===== src/rtl/rf_xpr_pkg.sv =====
// -----------------------------------------------------------------------------
// rf_xpr_pkg
// Shared constants and types for the integer register file (XPR) write side.
//   XPR_AW   : register address width
//   XPR_DW   : register data width
//   XPR_SIZE : number of architectural registers
//   XPR_ZERO : address of the hard-wired zero register
//   xpr_wr_t : one register-file write request {WE, WA, D}
// -----------------------------------------------------------------------------
package rf_xpr_pkg;

  localparam int XPR_AW   = 5;
  localparam int XPR_DW   = 32;
  localparam int XPR_SIZE = 32;
  localparam logic [XPR_AW-1:0] XPR_ZERO = 5'd0;

  typedef struct packed {
    logic              WE;
    logic [XPR_AW-1:0] WA;
    logic [XPR_DW-1:0] D;
  } xpr_wr_t;

endpackage


===== src/rtl/rf_xpr_wb_fifo.sv =====
// -----------------------------------------------------------------------------
// rf_xpr_wb_fifo
// Small synchronous result FIFO (circular buffer, pointers carry a wrap bit).
// Results addressed to x0 complete the handshake but are not stored.
// Ports:
//   CLK, RST          clock / asynchronous active-high reset
//   push_V/RA/D       incoming result
//   push_RDY          FIFO not full (from registered pointers only)
//   pop_EN            consume the head this cycle
//   head_V/RA/D       head entry (valid when FIFO non-empty)
// -----------------------------------------------------------------------------
module rf_xpr_wb_fifo
  import rf_xpr_pkg::*;
#(
  parameter int DEPTH = 2,
  parameter int AW    = XPR_AW,
  parameter int DW    = XPR_DW
) (
  input  logic          CLK,
  input  logic          RST,
  input  logic          push_V,
  input  logic [AW-1:0] push_RA,
  input  logic [DW-1:0] push_D,
  output logic          push_RDY,
  input  logic          pop_EN,
  output logic          head_V,
  output logic [AW-1:0] head_RA,
  output logic [DW-1:0] head_D
);

  localparam int PW = $clog2(DEPTH);

  logic [PW:0]   wptr_r;
  logic [PW:0]   rptr_r;
  logic [AW-1:0] ra_mem_r [DEPTH];
  logic [DW-1:0] d_mem_r  [DEPTH];

  logic full_s;
  logic empty_s;
  logic wr_en_s;
  logic rd_en_s;

  // Full when only the wrap bits differ; empty when pointers are identical.
  assign full_s  = (wptr_r[PW] != rptr_r[PW]) && (wptr_r[PW-1:0] == rptr_r[PW-1:0]);
  assign empty_s = (wptr_r == rptr_r);

  assign push_RDY = !full_s;
  assign head_V   = !empty_s;
  assign head_RA  = ra_mem_r[rptr_r[PW-1:0]];
  assign head_D   = d_mem_r[rptr_r[PW-1:0]];

  // x0 results are acknowledged but dropped.
  assign wr_en_s = push_V && !full_s && (push_RA != {AW{1'b0}});
  assign rd_en_s = pop_EN && !empty_s;

  // Pointer update; reset discards any buffered entries.
  always_ff @(posedge CLK or posedge RST) begin
    if (RST) begin
      wptr_r <= {(PW+1){1'b0}};
      rptr_r <= {(PW+1){1'b0}};
    end else begin
      if (wr_en_s) wptr_r <= wptr_r + {{PW{1'b0}}, 1'b1};
      if (rd_en_s) rptr_r <= rptr_r + {{PW{1'b0}}, 1'b1};
    end
  end

  // Entry storage; contents are meaningless until the write pointer passes them.
  always_ff @(posedge CLK) begin
    if (wr_en_s) begin
      ra_mem_r[wptr_r[PW-1:0]] <= push_RA;
      d_mem_r[wptr_r[PW-1:0]]  <= push_D;
    end
  end

endmodule


===== src/rtl/rf_xpr_wb_ctrl.sv =====
// -----------------------------------------------------------------------------
// rf_xpr_wb_ctrl
// Write-side client of the 32x32 integer register file.
//   ch0 (ALU/CSR) and debug share write port wrt0, debug has priority.
//   ch1 (load/long-latency) owns write port wrt1.
//   A per-register busy scoreboard lets issue stall on RAW/WAW hazards.
// Ports:
//   CLK, RST                  clock / asynchronous active-high reset
//   iss_V, iss_RD, iss_RDY    issue-stage destination reservation
//   chk_RA0/1, chk_BUSY0/1    source-operand busy lookups
//   res0_*/res1_*             result channels (valid/ready, address, data)
//   dbg_V, dbg_WA, dbg_D      debug write (always accepted)
//   wrt0_*/wrt1_*             register-file write ports
//   err_DUP                   both ports writing the same address this cycle
//   busy_VEC                  full scoreboard for trace
// -----------------------------------------------------------------------------
module rf_xpr_wb_ctrl
  import rf_xpr_pkg::*;
#(
  parameter int DEPTH = 2,
  parameter int AW    = XPR_AW,
  parameter int DW    = XPR_DW
) (
  input  logic          CLK,
  input  logic          RST,
  input  logic          iss_V,
  input  logic [AW-1:0] iss_RD,
  output logic          iss_RDY,
  input  logic [AW-1:0] chk_RA0,
  input  logic [AW-1:0] chk_RA1,
  output logic          chk_BUSY0,
  output logic          chk_BUSY1,
  input  logic          res0_V,
  input  logic [AW-1:0] res0_RA,
  input  logic [DW-1:0] res0_D,
  output logic          res0_RDY,
  input  logic          res1_V,
  input  logic [AW-1:0] res1_RA,
  input  logic [DW-1:0] res1_D,
  output logic          res1_RDY,
  input  logic          dbg_V,
  input  logic [AW-1:0] dbg_WA,
  input  logic [DW-1:0] dbg_D,
  output logic          dbg_RDY,
  output logic          wrt0_WE,
  output logic [AW-1:0] wrt0_WA,
  output logic [DW-1:0] wrt0_D,
  output logic          wrt1_WE,
  output logic [AW-1:0] wrt1_WA,
  output logic [DW-1:0] wrt1_D,
  output logic          err_DUP,
  output logic [31:0]   busy_VEC
);

  localparam logic [XPR_SIZE-1:0] ONE_HOT0 = {{(XPR_SIZE-1){1'b0}}, 1'b1};

  logic          head0_v_s;
  logic [AW-1:0] head0_ra_s;
  logic [DW-1:0] head0_d_s;
  logic          head1_v_s;
  logic [AW-1:0] head1_ra_s;
  logic [DW-1:0] head1_d_s;
  logic          pop0_s;
  logic          pop1_s;

  xpr_wr_t wrt0_s;
  xpr_wr_t wrt1_s;

  logic [XPR_SIZE-1:0] busy_r;
  logic [XPR_SIZE-1:0] set_s;
  logic [XPR_SIZE-1:0] clr_s;
  logic [XPR_SIZE-1:0] busy_nxt_s;
  logic                iss_take_s;

  rf_xpr_wb_fifo #(.DEPTH(DEPTH), .AW(AW), .DW(DW)) u_fifo0 (
    .CLK      (CLK),
    .RST      (RST),
    .push_V   (res0_V),
    .push_RA  (res0_RA),
    .push_D   (res0_D),
    .push_RDY (res0_RDY),
    .pop_EN   (pop0_s),
    .head_V   (head0_v_s),
    .head_RA  (head0_ra_s),
    .head_D   (head0_d_s)
  );

  rf_xpr_wb_fifo #(.DEPTH(DEPTH), .AW(AW), .DW(DW)) u_fifo1 (
    .CLK      (CLK),
    .RST      (RST),
    .push_V   (res1_V),
    .push_RA  (res1_RA),
    .push_D   (res1_D),
    .push_RDY (res1_RDY),
    .pop_EN   (pop1_s),
    .head_V   (head1_v_s),
    .head_RA  (head1_ra_s),
    .head_D   (head1_d_s)
  );

  assign dbg_RDY = 1'b1;

  // wrt0 mux: debug wins and holds the ch0 head; reset silences the debug path.
  always_comb begin
    wrt0_s = '0;
    pop0_s = 1'b0;
    if (dbg_V && !RST) begin
      wrt0_s.WE = 1'b1;
      wrt0_s.WA = dbg_WA;
      wrt0_s.D  = dbg_D;
      pop0_s    = 1'b0;
    end else begin
      wrt0_s.WE = head0_v_s;
      wrt0_s.WA = head0_ra_s;
      wrt0_s.D  = head0_d_s;
      pop0_s    = head0_v_s;
    end
  end

  // wrt1 is a straight drive of the ch1 head.
  always_comb begin
    wrt1_s    = '0;
    wrt1_s.WE = head1_v_s;
    wrt1_s.WA = head1_ra_s;
    wrt1_s.D  = head1_d_s;
    pop1_s    = head1_v_s;
  end

  assign wrt0_WE = wrt0_s.WE;
  assign wrt0_WA = wrt0_s.WA;
  assign wrt0_D  = wrt0_s.D;
  assign wrt1_WE = wrt1_s.WE;
  assign wrt1_WA = wrt1_s.WA;
  assign wrt1_D  = wrt1_s.D;

  // Covers ch0/ch1 and debug/ch1; the RF resolves in favour of wrt1.
  assign err_DUP = wrt0_s.WE && wrt1_s.WE && (wrt0_s.WA == wrt1_s.WA);

  assign iss_RDY    = !busy_r[iss_RD] || (iss_RD == XPR_ZERO);
  assign chk_BUSY0  = busy_r[chk_RA0] && (chk_RA0 != XPR_ZERO);
  assign chk_BUSY1  = busy_r[chk_RA1] && (chk_RA1 != XPR_ZERO);
  assign busy_VEC   = busy_r;

  // Only ch0/ch1 writes retire reservations; debug writes leave busy alone.
  assign iss_take_s = iss_V && iss_RDY && (iss_RD != XPR_ZERO);
  assign set_s      = iss_take_s ? (ONE_HOT0 << iss_RD) : {XPR_SIZE{1'b0}};
  assign clr_s      = (pop0_s ? (ONE_HOT0 << head0_ra_s) : {XPR_SIZE{1'b0}})
                    | (pop1_s ? (ONE_HOT0 << head1_ra_s) : {XPR_SIZE{1'b0}});
  // Set is applied after clear so it wins; x0 is forced clear.
  assign busy_nxt_s = ((busy_r & ~clr_s) | set_s) & ~ONE_HOT0;

  // Scoreboard register.
  always_ff @(posedge CLK or posedge RST) begin
    if (RST) begin
      busy_r <= {XPR_SIZE{1'b0}};
    end else begin
      busy_r <= busy_nxt_s;
    end
  end

endmodule


===== config.mk =====
export PLATFORM = asap7
export DESIGN_NAME = rf_xpr_wb_ctrl
export DESIGN_NICKNAME = d
export VERILOG_FILES = /design/src/rtl/rf_xpr_pkg.sv /design/src/rtl/rf_xpr_wb_fifo.sv /design/src/rtl/rf_xpr_wb_ctrl.sv
export SDC_FILE = /design/constraint.sdc
export NUM_CORES = 1
export LEC_CHECK = 0
export BUFFER_PORTS_ARGS = -buffer_cell BUFx2_ASAP7_75t_R
export CORE_ASPECT_RATIO = 1.5
export CORE_UTILIZATION = 56
export CORNER = BC
export CTS_CLUSTER_DIAMETER = 30
export DETAILED_ROUTE_END_ITERATION = 16
export GPL_ROUTABILITY_DRIVEN = 0
export HOLD_SLACK_MARGIN = 5.0
export PLACE_DENSITY_LB_ADDON = 0.25
export SLEW_MARGIN = 20
export SYNTH_ARGS = -nofsm -noshare
export SYNTH_HDL_FRONTEND = slang
export SYNTH_SLANG_ARGS = --single-unit

===== constraint.sdc =====
# times in ps, capacitances in fF
create_clock -name CLK -period 340 [get_ports CLK]
set_input_delay 51 -clock CLK [delete_from_list [all_inputs] [get_ports CLK]]
set_output_delay 51 -clock CLK [all_outputs]
set_load 1 [all_outputs]

* After elaboration in Yosys (flattened, before gate mapping)
Memory sizes are Yosys's and may differ from the RTL's. Cells that the tools add are included.
Operators by class: order comparisons 3, shifts and indexed selects 3, reductions and logical operators 27, add/subtract/negate cells 4, equality and inequality tests 7, bitwise operators 4, multiplexer cells 15
Operator list (number):
- two-way mux 32 bit | 3
- left shift 1 x 5 -> 32 bit, first input constant | 3
- bitwise OR 32 bit | 2
- two-way mux 38 bit | 1
- AND 32 bit | 1
- NOT 32 bit | 1
- nonzero test 5 bit | 5
- less-than comparator 5 x 6 -> 1 bit, second input constant | 3
- binary-select mux 1 bit (select 5 bit) | 3
- logical AND 1 bit | 14
- adder 2 x 1 -> 2 bit, second input constant | 4
- two-way mux 1 bit | 8
- logical NOT 1 bit | 6
- equality test 5 bit | 1
- logical NOT 5 bit | 1
- equality test 2 bit | 2
- equality test 1 bit | 2
- inequality test 1 bit | 2
- logical OR 1 bit | 1
Storage, ports and cells: logic and storage cells 72, bits of input ports 132, output and inout port bits 115, register bits after elaboration 39, memory bits (writable) 148, memories kept 4
Memory list:
- u_fifo0.d_mem_r | depth 2, bits a word 32, read ports 1, clocked after Yosys merged registers in 0, wr ports 1, line rf_xpr_wb_fifo.sv:36 | logic [DW-1:0] d_mem_r [DEPTH];
- u_fifo1.d_mem_r | depth 2, bits a word 32, read ports 1, clocked after Yosys merged registers in 0, wr ports 1, line rf_xpr_wb_fifo.sv:36
- u_fifo0.ra_mem_r | depth 2, bits a word 5, read ports 1, clocked after Yosys merged registers in 0, wr ports 1, line rf_xpr_wb_fifo.sv:35 | logic [AW-1:0] ra_mem_r [DEPTH];
- u_fifo1.ra_mem_r | depth 2, bits a word 5, read ports 1, clocked after Yosys merged registers in 0, wr ports 1, line rf_xpr_wb_fifo.sv:35

* Depth between registers and ports, before layout
Gate-level depths: netlist (run 1).
depth in word-level cells 8, depth in mapped cells 9, depth with buffers taken out 6

* Hierarchy
From an unflattened synthesis (run 1), not the netlist that was laid out.
Unflattened totals: cells, all modules 1164, area, all modules 152.215 µm²
By module, submodules not included:
- rf_xpr_wb_fifo | sequential area each 23.095 µm², cells an instance 350, area each 50.374 µm², instances 2
- rf_xpr_wb_ctrl | sequential area each 11.751 µm², cells an instance 464, area each 51.467 µm², instances 1

* Least setup slack after synthesis (run 1)
OpenSTA, ideal clock, no wires.
path type input -> output, start input port RST, end output port err_DUP, required time 289.0 ps, cell stages on the path 6, arrival 231.9 ps, buffers on the path 0, slack 57.1 ps, cell sequence INVx2 -> NAND2x1 -> AO21x1 -> XNOR2x2 -> AND3x1 -> AND5x1
On the way: cells in the longest elaborated chain, start to end 5, elaborated cells between the ends (all ways) 6, classes of those cells 1 x eq/ne; 1 x mux; 4 x reduce/logical
RTL lines:
- from (decl) | line rf_xpr_wb_ctrl.sv:25 | input logic RST,
- logical NOT 1 bit (no source line)
- logical AND 1 bit | line rf_xpr_wb_ctrl.sv:107 | if (dbg_V && !RST) begin
- two-way mux 38 bit | line rf_xpr_wb_ctrl.sv:107
- net wrt0_WA[4] | line rf_xpr_wb_ctrl.sv:46 | output logic [AW-1:0] wrt0_WA,
- equality test 5 bit | line rf_xpr_wb_ctrl.sv:137 | assign err_DUP = wrt0_s.WE && wrt1_s.WE && (wrt0_s.WA == wrt1_s.WA);
- logical AND 1 bit | line rf_xpr_wb_ctrl.sv:137
- to (decl) | line rf_xpr_wb_ctrl.sv:51 | output logic err_DUP,
The timed path passes the listed nets, and every way through them passes these cells.

* Worst setup path after layout (run 1)
start register u_fifo0.rptr_r[0], end output port err_DUP
On the way: cells in the longest elaborated chain, start to end 5, elaborated cells between the ends (all ways) 7, classes of those cells 2 x eq/ne; 1 x mux; 3 x reduce/logical; 1 x memory
RTL lines:
- from (decl) | line rf_xpr_wb_fifo.sv:34 | logic [PW:0] rptr_r;
- from (signal assigned) | line rf_xpr_wb_fifo.sv:60 | rptr_r <= {(PW+1){1'b0}};
- from (signal assigned) | line rf_xpr_wb_fifo.sv:63 | if (rd_en_s) rptr_r <= rptr_r + {{PW{1'b0}}, 1'b1};
- equality test 2 bit | line rf_xpr_wb_fifo.sv:45 | assign empty_s = (wptr_r == rptr_r);
- logical NOT 1 bit | line rf_xpr_wb_fifo.sv:48 | assign head_V = !empty_s;
- two-way mux 38 bit * | line rf_xpr_wb_ctrl.sv:107
- parallel branches: the longest is 1 deep, another holds equality test 5 bit
- logical AND 1 bit * | line rf_xpr_wb_ctrl.sv:137
Every way passes the cells marked *.

==> flow_summary.json, run 1 <==
{
  "rows": 72,
  "p_sw_mw": 2.18,
  "number_of_iterations_in_the_first_detailed_routing_pass": 4,
  "drt_wl_total_microns": 3290,
  "drt_drc_violations_left": 0,
  "p_total_mw": 5.82,
  "clkLatencyLatePin_ps": 64,
  "path_class": "reg2out",
  "cts_resized": 0,
  "run_status": "finished clean",
  "grt.overflow.total": 0,
  "nets": 1598,
  "die_area_sq_um": 330,
  "placement.cell_area_sq_um": 165,
  "count_of_input_and_output_buffers": 244,
  "synth_area_leaders": "DFFHQNx1_ASAP7_75t_R (30%), AO21x1_ASAP7_75t_R (12%), DFFASRHQNx1_ASAP7_75t_R (10%), NOR2x1_ASAP7_75t_R (9.4%), NAND2x1_ASAP7_75t_R (5.9%)",
  "yosys_most_used_dff": "DFFHQNx1_ASAP7_75t_R",
  "worst-endpoint-arrival_ps": 276,
  "die_w_microns": 15.2,
  "synth_warnings": 1,
  "synthesis.area_sq_um": 146,
  "io_pins": 247,
  "crit_path_cell_trace": "INVx2 -> AOI21x1 -> AO21x1 -> XNOR2x2 -> AND3x1 -> AND5x1 -> BUFx2",
  "clock.fmax_mhz": 3060,
  "seq_power_share_pct": 33.8,
  "worst_clock_skew_on_the_final_layout_ps": 3.85,
  "synth.distinct_cells": 42,
  "switching_share_pct": 37.4,
  "finalHoldViolCount": 0,
  "routed-via-count": 11318,
  "vias_per_cell": 6.97,
  "cts.root.buffer_cell": "BUFx4_ASAP7_75t_R",
  "wl_per_cell_microns": 2.03,
  "ys_ff_latch": 187,
  "vdd_drop_max_mv": 7.21,
  "synthDominantCellAreaShare_pct": 29.6,
  "path_clk_slew_ps": 13,
  "drv_slew": 0,
  "layout_commonest_cell": "BUFx2_ASAP7_75t_R",
  "holdWs_ps": 12.4,
  "final_setup_violations": 0,
  "layout_min_cycle_time_ps": 327,
  "floorplan.initialDensity_pct": 57.2,
  "synth_area_per_cell_sq_um": 0.127,
  "asyncSetResetFlopFracSynth_pct": 20.9,
  "internal-power_mw": 3.64,
  "areaGrowthSynthToFinish_pct": 21.4,
  "leading_cell_types_in_the_layout_fill_and_taps_excluded": "BUFx2_ASAP7_75t_R (321), AO21x1_ASAP7_75t_R (205), NOR2x1_ASAP7_75t_R (157)",
  "p_clk_share_pct": 14.2,
  "netlist.top_cell.by_area": "DFFHQNx1_ASAP7_75t_R",
  "p_leak_nw": 100,
  "power.density_nw_per_um2": 32900,
  "max_slew.worst_pin.slew_ps": 111,
  "htree_num_levels": 4,
  "slowest_stage": "DFFASRHQNx1_ASAP7_75t_R",
  "cts-buffers-inserted": 17,
  "tritoncts_clock_tree": "done",
  "grt_pass1_wl_microns": 5210,
  "critPathMaxFanout": 11,
  "maximum_clock_insertion_buffer_count": 2,
  "power_frac_comb_pct": 52.0,
  "layout.cell_area.non_filler_sq_um": 177,
  "pre_cts_ws_ps": 56.0,
  "max_cap_viol_count": 0,
  "via_count_of_the_first_global_routing_pass": 10874,
  "fillerInstances": 1388,
  "worst_setup_path_end_kind": "output pin",
  "crit_path_max_incr_delay_ps": 53,
  "setup_ws_ps": 12.9,
  "finalCritPeriodShare_pct": 96.2,
  "syn_inst_count": 1145,
  "n_antenna_cell": 0,
  "placed_cells_incl_taps": 1513,
  "grt_start_max_net_pins": 65,
  "hold_path.class": "in2reg",
  "grt.total_usage_pct": 12.1,
  "drive_above_1_share_pct": 36.2,
  "layoutNonFillerInstCount": 1623,
  "drt_iter0_markers": 295,
  "hpwl_dp_microns": 2470,
  "slew_headroom_pct": 65.4,
  "crit_required_ps": 289,
  "grt_setup_unrepaired": "false",
  "clock_sink_count": 187,
  "core-area_sq_um": 255,
  "die-height_microns": 21.8,
  "final.setup.tns_ps": 0,
  "route.antenna.remaining_nets": 0,
  "seq_area_frac_synth_pct": 39.7,
  "setup.worst_path.start_class": "flop",
  "final_core_util_pct": 69.4
}
==> area by class of cell <==
class | count | area (sq um) | share of cell area, %
multi-input cells | 788 | 76.8 | 43.4
inverters | 89 | 4.01 | 2.27
repair buffers | 342 | 25.6 | 14.5
clock buffers | 28 | 6.11 | 3.45
flip-flops and latches | 187 | 57.9 | 32.7
clock inverters | 4 | 0.554 | 0.313
tie cells | 41 | 1.79 | 1.01
well taps | 144 | 4.20 | 2.37
==> registers in the layout (all words and copies together) (netlist names) <==
| signal | cells |
|---|---|
| busy_VEC | 31 |
| u_fifo0.rptr_r | 2 |
| u_fifo1.d_mem_r | 64 |
| u_fifo0.d_mem_r | 64 |
| u_fifo1.wptr_r | 2 |
| u_fifo0.ra_mem_r | 10 |
| u_fifo1.ra_mem_r | 10 |
| u_fifo1.rptr_r | 2 |
| u_fifo0.wptr_r | 2 |
==> Yosys cell counts, types with 2 or more instances <==
cell type	n
AND2x2_ASAP7_75t_R	57
AND3x1_ASAP7_75t_R	42
AND4x1_ASAP7_75t_R	4
AND5x1_ASAP7_75t_R	2
AO21x1_ASAP7_75t_R	205
AO221x1_ASAP7_75t_R	11
AO32x1_ASAP7_75t_R	15
AOI21x1_ASAP7_75t_R	52
AOI221x1_ASAP7_75t_R	6
BUFx2_ASAP7_75t_R	59
BUFx3_ASAP7_75t_R	3
BUFx4f_ASAP7_75t_R	6
BUFx6f_ASAP7_75t_R	10
DFFASRHQNx1_ASAP7_75t_R	39
DFFHQNx1_ASAP7_75t_R	148
INVx1_ASAP7_75t_R	83
INVx2_ASAP7_75t_R	5
NAND2x1_ASAP7_75t_R	98
NOR2x1_ASAP7_75t_R	157
NOR3x1_ASAP7_75t_R	2
OA211x2_ASAP7_75t_R	70
OA21x2_ASAP7_75t_R	2
OA33x2_ASAP7_75t_R	2
OAI21x1_ASAP7_75t_R	9
OR2x2_ASAP7_75t_R	3
OR3x1_ASAP7_75t_R	20
OR4x1_ASAP7_75t_R	4
OR5x1_ASAP7_75t_R	3
XNOR2x2_ASAP7_75t_R	14
XOR2x2_ASAP7_75t_R	2
==> critical path, delay by kind of cell, from the launching register on <==
kind,cells,cell delay [ps]
compound gates,2,47
buf+inv,2,42
xor+xnor,1,22
simple gates,2,48
flops,1,53
==> per-layer routing <==
metal | up-vias | wire length, microns | track usage (%)
M6 | 0 | 0 | 0
M4 | 147 | 346 | 4.74
M7 | - | 0 | 0
M3 | 656 | 1750 | 26.8
M1 | 4494 | - | -
M2 | 6021 | 1060 | 23.1
M5 | 0 | 139 | 4.04
==> cell families (layout without fill, tap and decap cells) <==
group,after synthesis,in the layout,synth area share [%]
XOR/XNOR,17,17,1.88
AO/OA/AOI/OAI,377,377,26.8
flip-flops,187,187,39.7
other,2,41,0.0600
AND/OR/NAND/NOR,394,394,24.0
buffers and inverters,168,463,7.53
==> power groups by stage <==
stage | logic [mW] | registers [mW] | clock network, mW
final | 3.03 | 1.97 | 0.825
after global routing | 3.16 | 2.00 | 0.854
after CTS | 3.02 | 1.97 | 0.831
after detailed placement | 2.98 | 2.00 | 0
after global placement | 2.96 | 2.00 | 0
after floorplan | 2.49 | 1.94 | 0
==> worst paths after layout <==
path,from,end,slack [ps],cells past startpoint
worst min register to register,u_fifo0.d_mem_r[0][1]$_DFFE_PP_,u_fifo0.d_mem_r[0][1]$_DFFE_PP_,47,2
worst min-delay path,res1_D[8],u_fifo1.d_mem_r[1][8]$_DFFE_PP_,12,3
worst max-delay path,u_fifo0.rptr_r[0]$_DFFE_PP0P_,err_DUP,13,7
worst max register to register,u_fifo1.rptr_r[0]$_DFFE_PP0N_,u_fifo1.d_mem_r[1][11]$_DFFE_PP_,66,9
min in group asynchronous,RST,u_fifo0.rptr_r[0]$_DFFE_PP0P_,15,3
max in group asynchronous,RST,busy_VEC[23]$_DFF_PP0_,265,4
==> what timing repair did <==
item / 4_1_cts / 5_1_grt
pin swaps: 0 / 0
setup buffers: 2 / 1
hold endpoints to repair: 162 / 0
endpoints found under the setup margin: 1 / 1
cloned: 0 / 0
hold buffers: 75 / 0
No activity file was read; power rests on OpenSTA's default activity.
==> run 2, diff against run 1 <==
--- a/config.mk
+++ b/config.mk
@@ -7,11 +7,12 @@
 export LEC_CHECK = 0
 export BUFFER_PORTS_ARGS = -buffer_cell BUFx2_ASAP7_75t_R
 export CORE_ASPECT_RATIO = 1.5
-export CORE_UTILIZATION = 56
+export CORE_UTILIZATION = 50
 export CORNER = BC
 export CTS_CLUSTER_DIAMETER = 30
 export DETAILED_ROUTE_END_ITERATION = 16
 export GPL_ROUTABILITY_DRIVEN = 0
+export GPL_TIMING_DRIVEN = 0
 export HOLD_SLACK_MARGIN = 5.0
 export PLACE_DENSITY_LB_ADDON = 0.25
 export SLEW_MARGIN = 20
==> constraint.sdc (replaced) <==
# times in ps, capacitances in fF
create_clock -name CLK -period 285 [get_ports CLK]
set_input_delay 42.75 -clock CLK [delete_from_list [all_inputs] [get_ports CLK]]
set_output_delay 42.75 -clock CLK [all_outputs]
set_load 1 [all_outputs]
==> run 2 against run 1 <==
The flow now finishes with violations (setup timing). Largest power group unchanged. Clock power is 11% higher. Register-to-register slack worse by 17 ps. First-iteration DRC count is 16% lower. Sequential share of layout area is 2.8 points lower.
==> flow_summary.json, run 2 (synthesized netlist as in run 1, its figures left out) <==
{
  "run_status": "finished with violations",
  "violated_checks": "setup timing",
  "clkLatencyLatePin_ps": 66,
  "die_area_sq_um": 365,
  "m4_length_microns": 364,
  "drt_wl_total_microns": 3770,
  "slew_headroom_pct": 54.7,
  "setup.worst_path.start_class": "flop",
  "n_antenna_cell": 0,
  "grt.overflow.total": 0,
  "worst-endpoint-arrival_ps": 259,
  "count_of_input_and_output_buffers": 241,
  "layout_commonest_cell": "BUFx2_ASAP7_75t_R",
  "drt_iter0_markers": 247,
  "worst_clock_skew_on_the_final_layout_ps": 5.55,
  "grt.total_usage_pct": 12.5,
  "maximum_clock_insertion_buffer_count": 2,
  "hold_depth": 3,
  "holdWs_ps": 11.6,
  "hpwl_dp_microns": 2820,
  "htree_num_levels": 4,
  "die_w_microns": 15.9,
  "seqCellArea_sq_um": 57.9,
  "wl_per_cell_microns": 2.09,
  "multi_input_comb_area_sq_um": 77.1,
  "route.m3.wl_microns": 2030,
  "grt_setup_unrepaired": "true",
  "vias_per_cell": 6.87,
  "p_leak_nw": 113,
  "tritoncts_clock_tree": "done",
  "path_clk_slew_ps": 15,
  "finalCritPeriodShare_pct": 106,
  "crit_required_ps": 242,
  "io_pins": 247,
  "rows": 77,
  "vdd_drop_max_mv": 9.86,
  "core-area_sq_um": 289,
  "m2Wirelength_microns": 1230,
  "route.antenna.remaining_nets": 0,
  "path_class": "reg2out",
  "finalHoldViolCount": 0,
  "cts.root.buffer_cell": "BUFx4_ASAP7_75t_R",
  "layoutNonFillerInstCount": 1806,
  "leading_cell_types_in_the_layout_fill_and_taps_excluded": "BUFx2_ASAP7_75t_R (436), AO21x1_ASAP7_75t_R (195), NOR2x1_ASAP7_75t_R (157)",
  "drt_drc_violations_left": 0,
  "worst_r2r_path_depth": 9,
  "clock.fmax_mhz": 3320,
  "nets": 1772,
  "worst_setup_path_end_kind": "output pin",
  "cts-buffers-inserted": 17,
  "grt_pass1_wl_microns": 5830,
  "routed-via-count": 12399,
  "drv_slew": 0,
  "grt_start_max_net_pins": 40,
  "setup_ws_ps": -16.4,
  "die-height_microns": 22.9,
  "p_total_mw": 7.41,
  "areaGrowthSynthToFinish_pct": 32.8,
  "power.density_nw_per_um2": 38300,
  "final.setup.tns_ps": -328,
  "drive_above_1_share_pct": 43.6,
  "number_of_iterations_in_the_first_detailed_routing_pass": 4,
  "clock_sink_count": 187,
  "hold_path.class": "in2reg",
  "floorplan.initialDensity_pct": 50.5,
  "via_count_of_the_first_global_routing_pass": 11961,
  "final_setup_violations": 29,
  "max_cap_viol_count": 0,
  "max_slew.worst_pin.slew_ps": 145,
  "placed_cells_incl_taps": 1579,
  "critPathMaxFanout": 4,
  "placement.cell_area_sq_um": 170,
  "fillerInstances": 1571,
  "layout_min_cycle_time_ps": 301,
  "layout.cell_area.non_filler_sq_um": 194
}
==> run 2: cell types whose count changed in the layout (fill, tap and decap cells not counted), sizes merged <==
| cell | before | now |
|---|---|---|
| BUF | 370 | 537 |
| INV | 92 | 96 |
| CKINVDC | 1 | 3 |
==> run 2: path summary, 6_finish.rpt <==
path	startpoint	end	slack [ps]
max reg2reg	u_fifo0.rptr_r[0]$_DFFE_PP0P_	u_fifo0.d_mem_r[1][9]$_DFFE_PP_	49
min	iss_RD[3]	busy_VEC[13]$_DFF_PP0_	12
min reg2reg	u_fifo0.d_mem_r[0][1]$_DFFE_PP_	u_fifo0.d_mem_r[0][1]$_DFFE_PP_	47
min in group asynchronous	RST	busy_VEC[20]$_DFF_PP0_	21
max	u_fifo0.rptr_r[0]$_DFFE_PP0P_	err_DUP	-16
max in group asynchronous	RST	busy_VEC[24]$_DFF_PP0_	218
==> run 2: where the power goes <==
part           total (mW)  leakage (nW)  switching, mW  internal, mW
registers            2.31          27.3          0.419          1.89
logic                4.17          80.5           1.96          2.22
clock network       0.919          5.50          0.416         0.503
total                7.41           113           2.79          4.62
==> run 2: critical path, cell delays in order (launching register included) <==
cell	delay [ps]
DFFASRHQNx1_ASAP7_75t_R	43
BUFx6f_ASAP7_75t_R	17
AND2x4_ASAP7_75t_R	15
AOI21x1_ASAP7_75t_R	11
AO21x2_ASAP7_75t_R	22
XNOR2x2_ASAP7_75t_R	22
AND3x1_ASAP7_75t_R	17
AND5x1_ASAP7_75t_R	30
BUFx3_ASAP7_75t_R	14
==> run 2: per-layer routing <==
layer  part of all wire, %  track usage, %  vias to the layer above
M3                      54            28.1                      812
M5                     3.9            3.94                        4
M6                       0               0                        4
M1                       -               -                     4841
M2                      33            23.7                     6577
M7                    0.19           0.198                        -
M4                     9.7            4.43                      161
==> run 2: stage by stage <==
| stage | setup WS (ps) | utilization [%] |
|---|---|---|
| floorplan | 18.6 | - |
| global placement | -43.9 | 58.8 |
| detailed placement | -46.6 | 58.8 |
| CTS | -18.9 | 66.3 |
| global route | -23.6 | 67.1 |
| finish | -16.4 | 67.1 |
==> run 2: area by class of cell <==
cell class / instances / area share (%)
repair buffers: 439 / 17.5
clock buffers: 21 / 2.43
tie cells: 41 / 0.926
flip-flops and latches: 187 / 29.9
inverters: 89 / 2.12
clock inverters: 10 / 0.904
plain buffers: 77 / 4.04
multi-input cells: 788 / 39.8
well taps: 154 / 2.32
==> run 2: repair_timing <==
item,in CTS,in global routing
setup endpoints to repair,37,36
pin swaps,7,21
setup buffers,23,19
hold buffers,144,7
gates resized for setup,60,10
endpoints found under the hold margin,188,13
cloned,5,0
